$ cat src/rtl/rv32m_pkg.sv
// Shared definitions for the RV32M iterative multiply/divide unit:
// funct3 encodings, FSM states and operand classification helpers.
package rv32m_pkg;

  localparam logic [2:0] OP_MUL    = 3'b000;
  localparam logic [2:0] OP_MULH   = 3'b001;
  localparam logic [2:0] OP_MULHSU = 3'b010;
  localparam logic [2:0] OP_MULHU  = 3'b011;
  localparam logic [2:0] OP_DIV    = 3'b100;
  localparam logic [2:0] OP_DIVU   = 3'b101;
  localparam logic [2:0] OP_REM    = 3'b110;
  localparam logic [2:0] OP_REMU   = 3'b111;

  localparam logic [31:0] DIV_OVF_A = 32'h8000_0000;
  localparam logic [31:0] ALL_ONES  = 32'hFFFF_FFFF;

  typedef enum logic [1:0] {
    IDLE = 2'd0,
    BUSY = 2'd1,
    DONE = 2'd2
  } state_t;

  function automatic logic op_a_signed(input logic [2:0] op);
    return (op == OP_MULH) || (op == OP_MULHSU) || (op == OP_DIV) || (op == OP_REM);
  endfunction

  function automatic logic op_b_signed(input logic [2:0] op);
    return (op == OP_MULH) || (op == OP_DIV) || (op == OP_REM);
  endfunction

endpackage

$ cat src/rtl/rv32m_sign_fix.sv
// Combinational sign handling: operand magnitude extraction and
// conditional two's-complement negation of the 64-bit result value.
module rv32m_sign_fix
  import rv32m_pkg::*;
#(
  parameter int XLEN = 32
) (
  input  logic [XLEN-1:0]   a,
  input  logic [XLEN-1:0]   b,
  input  logic              a_signed,
  input  logic              b_signed,
  output logic [XLEN-1:0]   a_mag,
  output logic [XLEN-1:0]   b_mag,
  output logic              a_neg,
  output logic              b_neg,
  input  logic [2*XLEN-1:0] val,
  input  logic              val_neg,
  output logic [2*XLEN-1:0] val_out
);

  assign a_neg   = a_signed & a[XLEN-1];
  assign b_neg   = b_signed & b[XLEN-1];
  assign a_mag   = a_neg ? -a : a;
  assign b_mag   = b_neg ? -b : b;
  assign val_out = val_neg ? -val : val;

endmodule

$ cat src/rtl/rv32m_muldiv.sv
// RV32M multiply/divide unit: 32-cycle radix-2 shift-add multiply and
// restoring divide behind valid/ready handshakes, with flush abort.
`ifndef RV32M_DEBUG_PRINT
`define RV32M_DEBUG_PRINT(msg)
`endif

module rv32m_muldiv
  import rv32m_pkg::*;
#(
  parameter int XLEN = 32
) (
  input  logic            clk,
  input  logic            rst,
  input  logic            flush,
  input  logic            in_valid,
  output logic            in_ready,
  input  logic [2:0]      in_op,
  input  logic [XLEN-1:0] in_a,
  input  logic [XLEN-1:0] in_b,
  output logic            out_valid,
  input  logic            out_ready,
  output logic [XLEN-1:0] out_result
);

  state_t          state_q, state_d;
  logic [4:0]      cnt_q;
  logic [2:0]      op_q;
  logic            res_neg_q;
  logic [XLEN-1:0] x_q;    // dividend shifting out / quotient shifting in
  logic [XLEN-1:0] y_q;    // multiplicand or divisor magnitude
  logic [2*XLEN-1:0] acc_q;

  logic            accept;
  logic            special;
  logic [XLEN-1:0] special_res;
  logic [XLEN-1:0] a_mag, b_mag;
  logic            a_neg, b_neg;

  logic [XLEN:0]     mul_sum;
  logic [2*XLEN-1:0] mul_nxt;
  logic [XLEN:0]     rem_shift, rem_diff;
  logic              q_bit;
  logic [XLEN-1:0]   rem_nxt, quo_nxt;
  logic [2*XLEN-1:0] fix_val, fix_out;
  logic [XLEN-1:0]   final_res;

  assign in_ready  = (state_q == IDLE);
  assign out_valid = (state_q == DONE);
  assign accept    = in_valid && (state_q == IDLE) && !flush;

  rv32m_sign_fix #(.XLEN(XLEN)) u_sign_fix (
    .a        (in_a),
    .b        (in_b),
    .a_signed (op_a_signed(in_op)),
    .b_signed (op_b_signed(in_op)),
    .a_mag    (a_mag),
    .b_mag    (b_mag),
    .a_neg    (a_neg),
    .b_neg    (b_neg),
    .val      (fix_val),
    .val_neg  (res_neg_q),
    .val_out  (fix_out)
  );

  // Divide-by-zero and signed overflow are answered without iterating.
  always_comb begin
    special     = 1'b0;
    special_res = '0;
    if (in_op[2]) begin
      if (in_b == '0) begin
        special     = 1'b1;
        special_res = in_op[1] ? in_a : ALL_ONES;
      end else if (!in_op[0] && (in_a == DIV_OVF_A) && (in_b == ALL_ONES)) begin
        special     = 1'b1;
        special_res = in_op[1] ? '0 : DIV_OVF_A;
      end
    end
  end

  // Multiply keeps the multiplier in acc_q's low half; each step adds into
  // the high half and shifts the whole accumulator right by one.
  always_comb begin
    mul_sum   = {1'b0, acc_q[2*XLEN-1:XLEN]} + (acc_q[0] ? {1'b0, y_q} : '0);
    mul_nxt   = {mul_sum, acc_q[XLEN-1:1]};
    rem_shift = {acc_q[XLEN-1:0], x_q[XLEN-1]};
    rem_diff  = rem_shift - {1'b0, y_q};
    q_bit     = ~rem_diff[XLEN];
    rem_nxt   = q_bit ? rem_diff[XLEN-1:0] : rem_shift[XLEN-1:0];
    quo_nxt   = {x_q[XLEN-2:0], q_bit};
    if (!op_q[2]) begin
      fix_val = mul_nxt;
    end else if (!op_q[1]) begin
      fix_val = {{XLEN{1'b0}}, quo_nxt};
    end else begin
      fix_val = {{XLEN{1'b0}}, rem_nxt};
    end
    if (op_q[2] || (op_q == OP_MUL)) begin
      final_res = fix_out[XLEN-1:0];
    end else begin
      final_res = fix_out[2*XLEN-1:XLEN];
    end
  end

  always_comb begin
    state_d = state_q;
    case (state_q)
      IDLE:    if (accept) state_d = special ? DONE : BUSY;
      BUSY:    if (cnt_q == 5'd31) state_d = DONE;
      DONE:    if (out_ready) state_d = IDLE;
      default: state_d = IDLE;
    endcase
    if (flush) state_d = IDLE;
  end

  always_ff @(posedge clk) begin
    if (rst) begin
      state_q <= IDLE;
    end else begin
      state_q <= state_d;
    end
  end

  always_ff @(posedge clk) begin
    if (rst) begin
      cnt_q      <= '0;
      op_q       <= '0;
      res_neg_q  <= 1'b0;
      x_q        <= '0;
      y_q        <= '0;
      acc_q      <= '0;
      out_result <= '0;
    end else if (flush) begin
      cnt_q <= '0;
    end else begin
      case (state_q)
        IDLE: begin
          if (in_valid) begin
            `RV32M_DEBUG_PRINT(("rv32m_muldiv accept op=%0d a=%h b=%h", in_op, in_a, in_b))
            op_q      <= in_op;
            cnt_q     <= '0;
            res_neg_q <= (in_op[2] && in_op[1]) ? a_neg : (a_neg ^ b_neg);
            if (in_op[2]) begin
              x_q   <= a_mag;
              y_q   <= b_mag;
              acc_q <= '0;
            end else begin
              x_q   <= '0;
              y_q   <= a_mag;
              acc_q <= {{XLEN{1'b0}}, b_mag};
            end
            if (special) out_result <= special_res;
          end
        end
        BUSY: begin
          cnt_q <= cnt_q + 5'd1;
          if (op_q[2]) begin
            x_q   <= quo_nxt;
            acc_q <= {{XLEN{1'b0}}, rem_nxt};
          end else begin
            acc_q <= mul_nxt;
          end
          if (cnt_q == 5'd31) begin
            `RV32M_DEBUG_PRINT(("rv32m_muldiv complete result=%h", final_res))
            out_result <= final_res;
          end
        end
        default: ;
      endcase
    end
  end

endmodule
$ cat config.mk
export PLATFORM = ihp-sg13g2
export DESIGN_NAME = rv32m_muldiv
export DESIGN_NICKNAME = d
export VERILOG_FILES = /design/src/rtl/rv32m_pkg.sv /design/src/rtl/rv32m_sign_fix.sv /design/src/rtl/rv32m_muldiv.sv
export SDC_FILE = /design/constraint.sdc
export NUM_CORES = 1
export LEC_CHECK = 0
export BUFFER_PORTS_ARGS = -buffer_cell sg13g2_buf_2
export CORE_UTILIZATION = 40
export CTS_CLUSTER_SIZE = 7
export DETAILED_ROUTE_END_ITERATION = 7
export GPL_TIMING_DRIVEN = 0
export PLACE_DENSITY = 0.64
export REMOVE_ABC_BUFFERS = 1
export SYNTH_ARGS = -nofsm -noshare
export SYNTH_HDL_FRONTEND = slang
export SYNTH_SLANG_ARGS = --single-unit
$ cat constraint.sdc
create_clock -name clk -period 3.2 [get_ports clk]
set_input_delay 0.48 -clock clk [delete_from_list [all_inputs] [get_ports clk]]
set_output_delay 0.48 -clock clk [all_outputs]
set_load 0.1 [all_outputs]
==> results of run 1 <==
stage by stage:
| step | util (%) | total power (uW) | setup WS, ps |
|---|---|---|---|
| final | 47.7 | 8360 | -1060 |
| after floorplan | - | 4140 | -2310 |
| after CTS | 47.0 | 8190 | -830 |
| after detailed placement | 41.7 | 4760 | -2920 |
| after global placement | 39.2 | 4670 | -5950 |
| after global routing | 47.7 | 8600 | -1190 |
layer usage:
layer	share of wire, %	up-vias	global-route usage, %
Metal1	-	10800	-
Metal2	41	11200	32.7
Metal3	45	1998	24.6
Metal4	13	127	3.47
Metal5	1.1	-	0.336
Yosys cell counts, types with 21 or more instances:
library cell	instances	share of area, %
a221oi_1	120	5.1
nand4_1	42	1.3
nor3_1	147	3.9
nor4_1	25	0.79
inv_1	100	1.6
a21o_1	45	1.7
nor2_1	384	8.1
o21ai_1	237	6.3
xnor2_1	139	5.9
or2_1	39	1.0
buf_4	29	1.2
nand3_1	65	1.7
xor2_1	60	2.5
and3_1	21	0.78
mux2_1	41	2.2
nor2b_1	74	2.0
and2_1	63	1.7
nand2b_1	75	2.0
nand2_1	253	5.3
buf_1	270	5.7
buf_2	55	1.5
dfrbpq_1	171	24
a21oi_1	241	6.4
a22oi_1	82	2.6
flip-flops by register name (all words and copies together), names as in the netlist:
name and count:
x_q 32, cnt_q 5, state_q 2, op_q 3
y_q 32, acc_q 64, res_neg_q 1, out_result 32
worst max-delay path by stage:
stage / startpoint / to / slack (ps) / cells after the start
after global placement: acc_q[0] / out_result[8] / -5950 / 18
after floorplan: acc_q[0] / out_result[30] / -2310 / 18
after detailed placement: acc_q[0] / out_result[31] / -2920 / 25
after global routing: acc_q[20] / out_result[31] / -1190 / 27
final: acc_q[0] / out_result[31] / -1060 / 29
after CTS: acc_q[0] / out_result[31] / -830 / 29
power by group through the flow:
stage,clock [uW],combinational [uW],sequential [uW]
after floorplan,0,1020,3120
after global placement,0,1520,3150
after detailed placement,0,1670,3090
after CTS,3170,1950,3070
after global routing,3280,2230,3080
final,3190,2100,3080
kinds of logic (layout without fill, tap and decap cells):
kind of cell | after synthesis | after routing | share of synthesized area (%)
compound gates | 726 | 726 | 22.0
mux | 41 | 41 | 2.17
buf+inv | 467 | 788 | 10.9
flops | 171 | 171 | 24.4
other cells | 1 | 175 | 0.0211
simple gates | 1270 | 1270 | 32.1
xor+xnor | 199 | 199 | 8.42
area by class of cell:
type / instances / area share, %
Clock buffer: 49 / 5.47
Inverter: 102 / 1.40
Sequential cell: 171 / 20.6
Antenna cell: 4 / 0.0536
Timing Repair Buffer: 626 / 13.5
Clock inverter: 11 / 0.147
Multi-Input combinational cell: 2236 / 55.7
Tie cell: 171 / 3.06
layout by cell type (no fill, tap or decap), types with 10 or more instances in the layout:
cell type	netlist	layout
and4_1	15	13
o21ai_1	237	237
nand4_1	42	42
nand2_1	253	243
nand3b_1	20	20
nor4_2	9	14
nor2_1	384	374
buf_1	270	421
a21o_1	45	43
buf_8	9	26
inv_1	100	109
mux2_1	41	40
and2_1	63	59
nor3_2	5	21
nor4_1	25	20
a21oi_1	241	214
a221oi_1	120	120
nor3_1	147	131
buf_2	55	161
and3_1	21	20
nand2_2	2	12
dfrbpq_1	171	168
nor2_2	0	10
a21oi_2	1	28
nor2b_1	74	71
nand2b_1	75	74
nand3_1	65	65
xor2_1	60	60
or4_1	12	12
or2_1	39	38
tiehi	1	171
or3_1	14	12
buf_4	29	15
xnor2_1	139	139
buf_16	2	52
a22oi_1	82	82
critical path: cells and delay by family (launching register included):
family	cells	cell delay, ps
AND/OR/NAND/NOR	9	1410
XOR/XNOR	1	110
buffers and inverters	11	1230
AO/OA/AOI/OAI	8	1190
flip-flops	1	190
timing repair:
action / CTS / global route
resized for setup: 145 / 58
pin swaps: 116 / 69
hold buffers: 0 / 0
endpoints found under the setup margin: 84 / 56
gates cloned: 0 / 0
setup buffers: 191 / 51
==> results.ini, run 1 <==
[status]
run_status=finished with violations
failed_checks=fanout limit, setup timing

[place]
dp_cells=3085
place_hpwl_um=98000
io_buffers=105
place.gp.congestion=0.525
place_area_sq_um=35500

[job]
drv_cap=0

[critical_path]
r2r_start=acc_q[0]
end_kind=flop
r2r_slack_ps=-1060
cp_data_arrival_time_ps=4430
start_kind=flop
path_max_fanout=5
worstPathRequired_ps=3370
r2r_cells=29
path_class=flop to flop
crit_slowest_cell=and4_2
slowest_delay_ps=270
worstReg2RegEnd=out_result[31]

[finish]
final-seq-area_sq_um=8380
multi_input_comb_area_sq_um=22600
design_area_sq_um=40600
num-nets-final=3429
drive_above_1_share_pct=10.9
nFillCells=5251
fin_cells=3370
area_growth_syn_to_layout_pct=18.3

[routing]
vias_per_cell=7.16
avgRoutedWirePerCell_um=37.7
first_iter_violations=2470
vias=24100
dr_wl_metal3_um=56900
drt_first_pass_iters=5
wl_metal4_um=17000
drc=0
ant_nets=0
wl_metal2_um=51600
drt_wl_total_um=127000

[sta]
setup_tns_ps=-31980
slew_headroom_pct=69.9
tightest_slew_ps=754
worst_slack_ps=-1060
min_period_ps=4260
rsz0062_at_grt=yes
drv_fanout=1
setup_violations=37
maxSlewViolCount=0
skew_ps=36.4
fmax_mhz=234
finalHoldViolations=0
period_share_pct=133
holdWs_ps=312

[worst_hold_path]
hp-start=out_result[6]
hold_path_depth=2
min_path_type=flop to flop
hold_end=out_result[6]

[clock_network]
cts.sinks=171
cts_tree=done
clockBufferDepth=3
h-tree-depth=5
clk_pin_slew_ps=20
numCtsBuffers=49
cts-root-buf=buf_16
clk_latency_ps=330

[pwr]
p_sw_uw=2320
combPwrFrac_pct=25.1
swShare_pct=27.7
power_frac_seq_pct=36.8
p_int_uw=6040
p_leak_uw=2.97
pwr-share-clk_pct=38.1
power_density_nw_per_um2=206
ir_worst_vdd_v=0.0144

[synthesis]
yosys_warnings=1
yosys_most_used_dff=dfrbpq_1
ys_seq_elements=171
synthCells=2875
syn-cell-area_sq_um=34300
syn_area_per_cell_sq_um=11.9
synth_cell_types=40
synth_seq_area_share_pct=24.4

[global_route]
grt-ovfl-total=0
grt_pass1_wl_um=179000
antenna_found_initial=0
grt_pass1_vias=21900
grt_max_degree=17
grtUsageTotal_pct=15.0

[die]
dieArea_sq_um=108000
taps=0
pin_count=106
fp.dieW_um=328
die_h_um=328
rows=77
initial_core_util_pct=40.3
core_sq_um=85100

Note: power is estimated with default switching activity, not from simulation.
==> inputs of run 2 (changes only) <==
--- a/config.mk
+++ b/config.mk
@@ -6,6 +6,7 @@
 export NUM_CORES = 1
 export LEC_CHECK = 0
 export BUFFER_PORTS_ARGS = -buffer_cell sg13g2_buf_2
+export CORE_MARGIN = 17
 export CORE_UTILIZATION = 40
 export CTS_CLUSTER_SIZE = 7
 export DETAILED_ROUTE_END_ITERATION = 7
@@ -15,3 +16,4 @@
 export SYNTH_ARGS = -nofsm -noshare
 export SYNTH_HDL_FRONTEND = slang
 export SYNTH_SLANG_ARGS = --single-unit
+export TNS_END_PERCENT = 5
==> run 2 against run 1 <==
Against the previous run:
- the flow still finishes with violations (fanout limit, setup timing)
- sequential share of layout area increased by 0.54 points
- routed wire length decreased by 0.62%
- register-to-register slack lost 120 ps
- via count fell by 1.9%
- global-route usage barely moved
- critical path depth grew 7
==> results.ini, run 2 (synthesis gave the netlist of run 1 again) <==
[status]
failed_checks=fanout limit, setup timing
run_status=finished with violations

[finish]
largest_register=acc_q
design_area_sq_um=39600
largest_reg_flops=64
nFillCells=5229
final_common_cell=nor2_1
drive_above_1_share_pct=9.27
diodes=0
num-nets-final=3342
area_growth_syn_to_layout_pct=15.3
layout_common_cells=nor2_1 (378), buf_1 (357), nand2_1 (248)

[die]
taps=0
fp.dieW_um=327
rows=76
die_h_um=327
core_sq_um=84000
initial_core_util_pct=40.9
dieArea_sq_um=107000
pin_count=106

[worst_hold_path]
min_path_type=flop to flop

[critical_path]
path_class=flop to flop
crit_path_frequent_cell=buf_1
slowest_delay_ps=250
path_delay_family=buffers and inverters
start_kind=flop
worstPathRequired_ps=3390
crit_slowest_cell=nor4_2
path_max_fanout=8
critPathBufInv=19
end_kind=flop
cp_data_arrival_time_ps=4570

[sta]
slew_headroom_pct=70.5
finalHoldViolations=0
setup_tns_ps=-36210
tightest_slew_ps=740
min_period_ps=4380
skew_ps=18.4
worst_slack_ps=-1180
fmax_mhz=228
period_share_pct=137
maxSlewViolCount=0
drv_fanout=1
setup_violations=41
rsz0062_at_grt=yes

[place]
io_buffers=105
place_area_sq_um=35600
place_hpwl_um=99800
place.gp.congestion=0.527

[clock_network]
cts.sinks=171
numCtsBuffers=49
clockBufferDepth=3
h-tree-depth=5
clk_pin_slew_ps=20
cts_tree=done
clk_latency_ps=320
cts-root-buf=buf_16

[global_route]
antenna_found_initial=0
grt_pass1_vias=21600
grt-ovfl-total=0
grt_max_degree=17
grt_pass1_wl_um=177000
grtUsageTotal_pct=15.0

[routing]
first_iter_violations=2579
ant_nets=0
drc=0
drt_first_pass_iters=5
drt_wl_total_um=126000
vias=23700
avgRoutedWirePerCell_um=38.5
vias_per_cell=7.22

[pwr]
power_density_nw_per_um2=210
power.total_uw=8300
p_leak_uw=2.95
ir_worst_vdd_v=0.0141

[job]
drv_cap=0

## run 2: cell count changes in the layout (fill, tap and decap cells not counted), moves of 4 or more
cell       previous run  this run
nor3_2               21        12
nor3_1              131       140
nand2_1             243       248
nor2_2               10         6
nor2_1              374       378
a21oi_1             214       232
a21oi_2              28        10
buf_8                26        16
buf_1               421       357
buf_2               161       148
antennanp             4         0
nand2_2              12         7
## run 2: repair_timing
| item | in CTS | in global routing |
|---|---|---|
| setup buffers | 92 | 40 |
| hold endpoints to repair | 0 | 0 |
| setup endpoints to repair | 86 | 69 |
| gates resized for setup | 82 | 52 |
| pin swaps | 51 | 54 |
| hold buffers | 0 | 0 |
## run 2: power by group
part	internal [uW]	switching, uW	total (uW)
logic	775	1270	2040
registers	3010	69.7	3080
clock network	2230	951	3180
total	6010	2290	8300
## run 2: path summary, 6_finish.rpt
path                 startpoint              to  slack (ps)  cells past startpoint
setup / recovery       acc_q[0]  out_result[21]       -1180                     36
hold / removal    out_result[6]   out_result[6]         310                      2
setup reg to reg       acc_q[0]  out_result[21]       -1180                     36
hold reg to reg   out_result[6]   out_result[6]         310                      2
## run 2: metal layers
metal | global-route usage [%] | wire length [um] | vias up
Metal5 | 0.740 | 2560 | -
Metal4 | 2.96 | 17400 | 156
Metal3 | 24.4 | 56200 | 1982
Metal2 | 32.8 | 49900 | 10900
Metal1 | - | - | 10600
## run 2: stage by stage
step	hold WS [ps]	cells	setup WS, ps	util (%)
after floorplan	283	2680	-2310	-
after global placement	310	2785	-6210	39.7
after global routing	326	3279	-1350	47.1
after detailed placement	308	3093	-3050	42.4
final	315	3279	-1180	47.1
after CTS	313	3241	-1020	46.5
## run 2: layout make-up
cell class	count	area, sq um	area share, %
Clock buffer	49	2220	5.62
Tie cell	171	1240	3.14
Timing Repair Buffer	539	4660	11.8
Clock inverter	11	59.9	0.151
Inverter	102	562	1.42
Sequential cell	171	8380	21.2
Multi-Input combinational cell	2236	22400	56.7
## run 2: tightest hold or removal path, delay by kind of cell, from the launching register on
kind            cells  cell delay, ps
flops               1             180
compound gates      1              70
simple gates        1              40
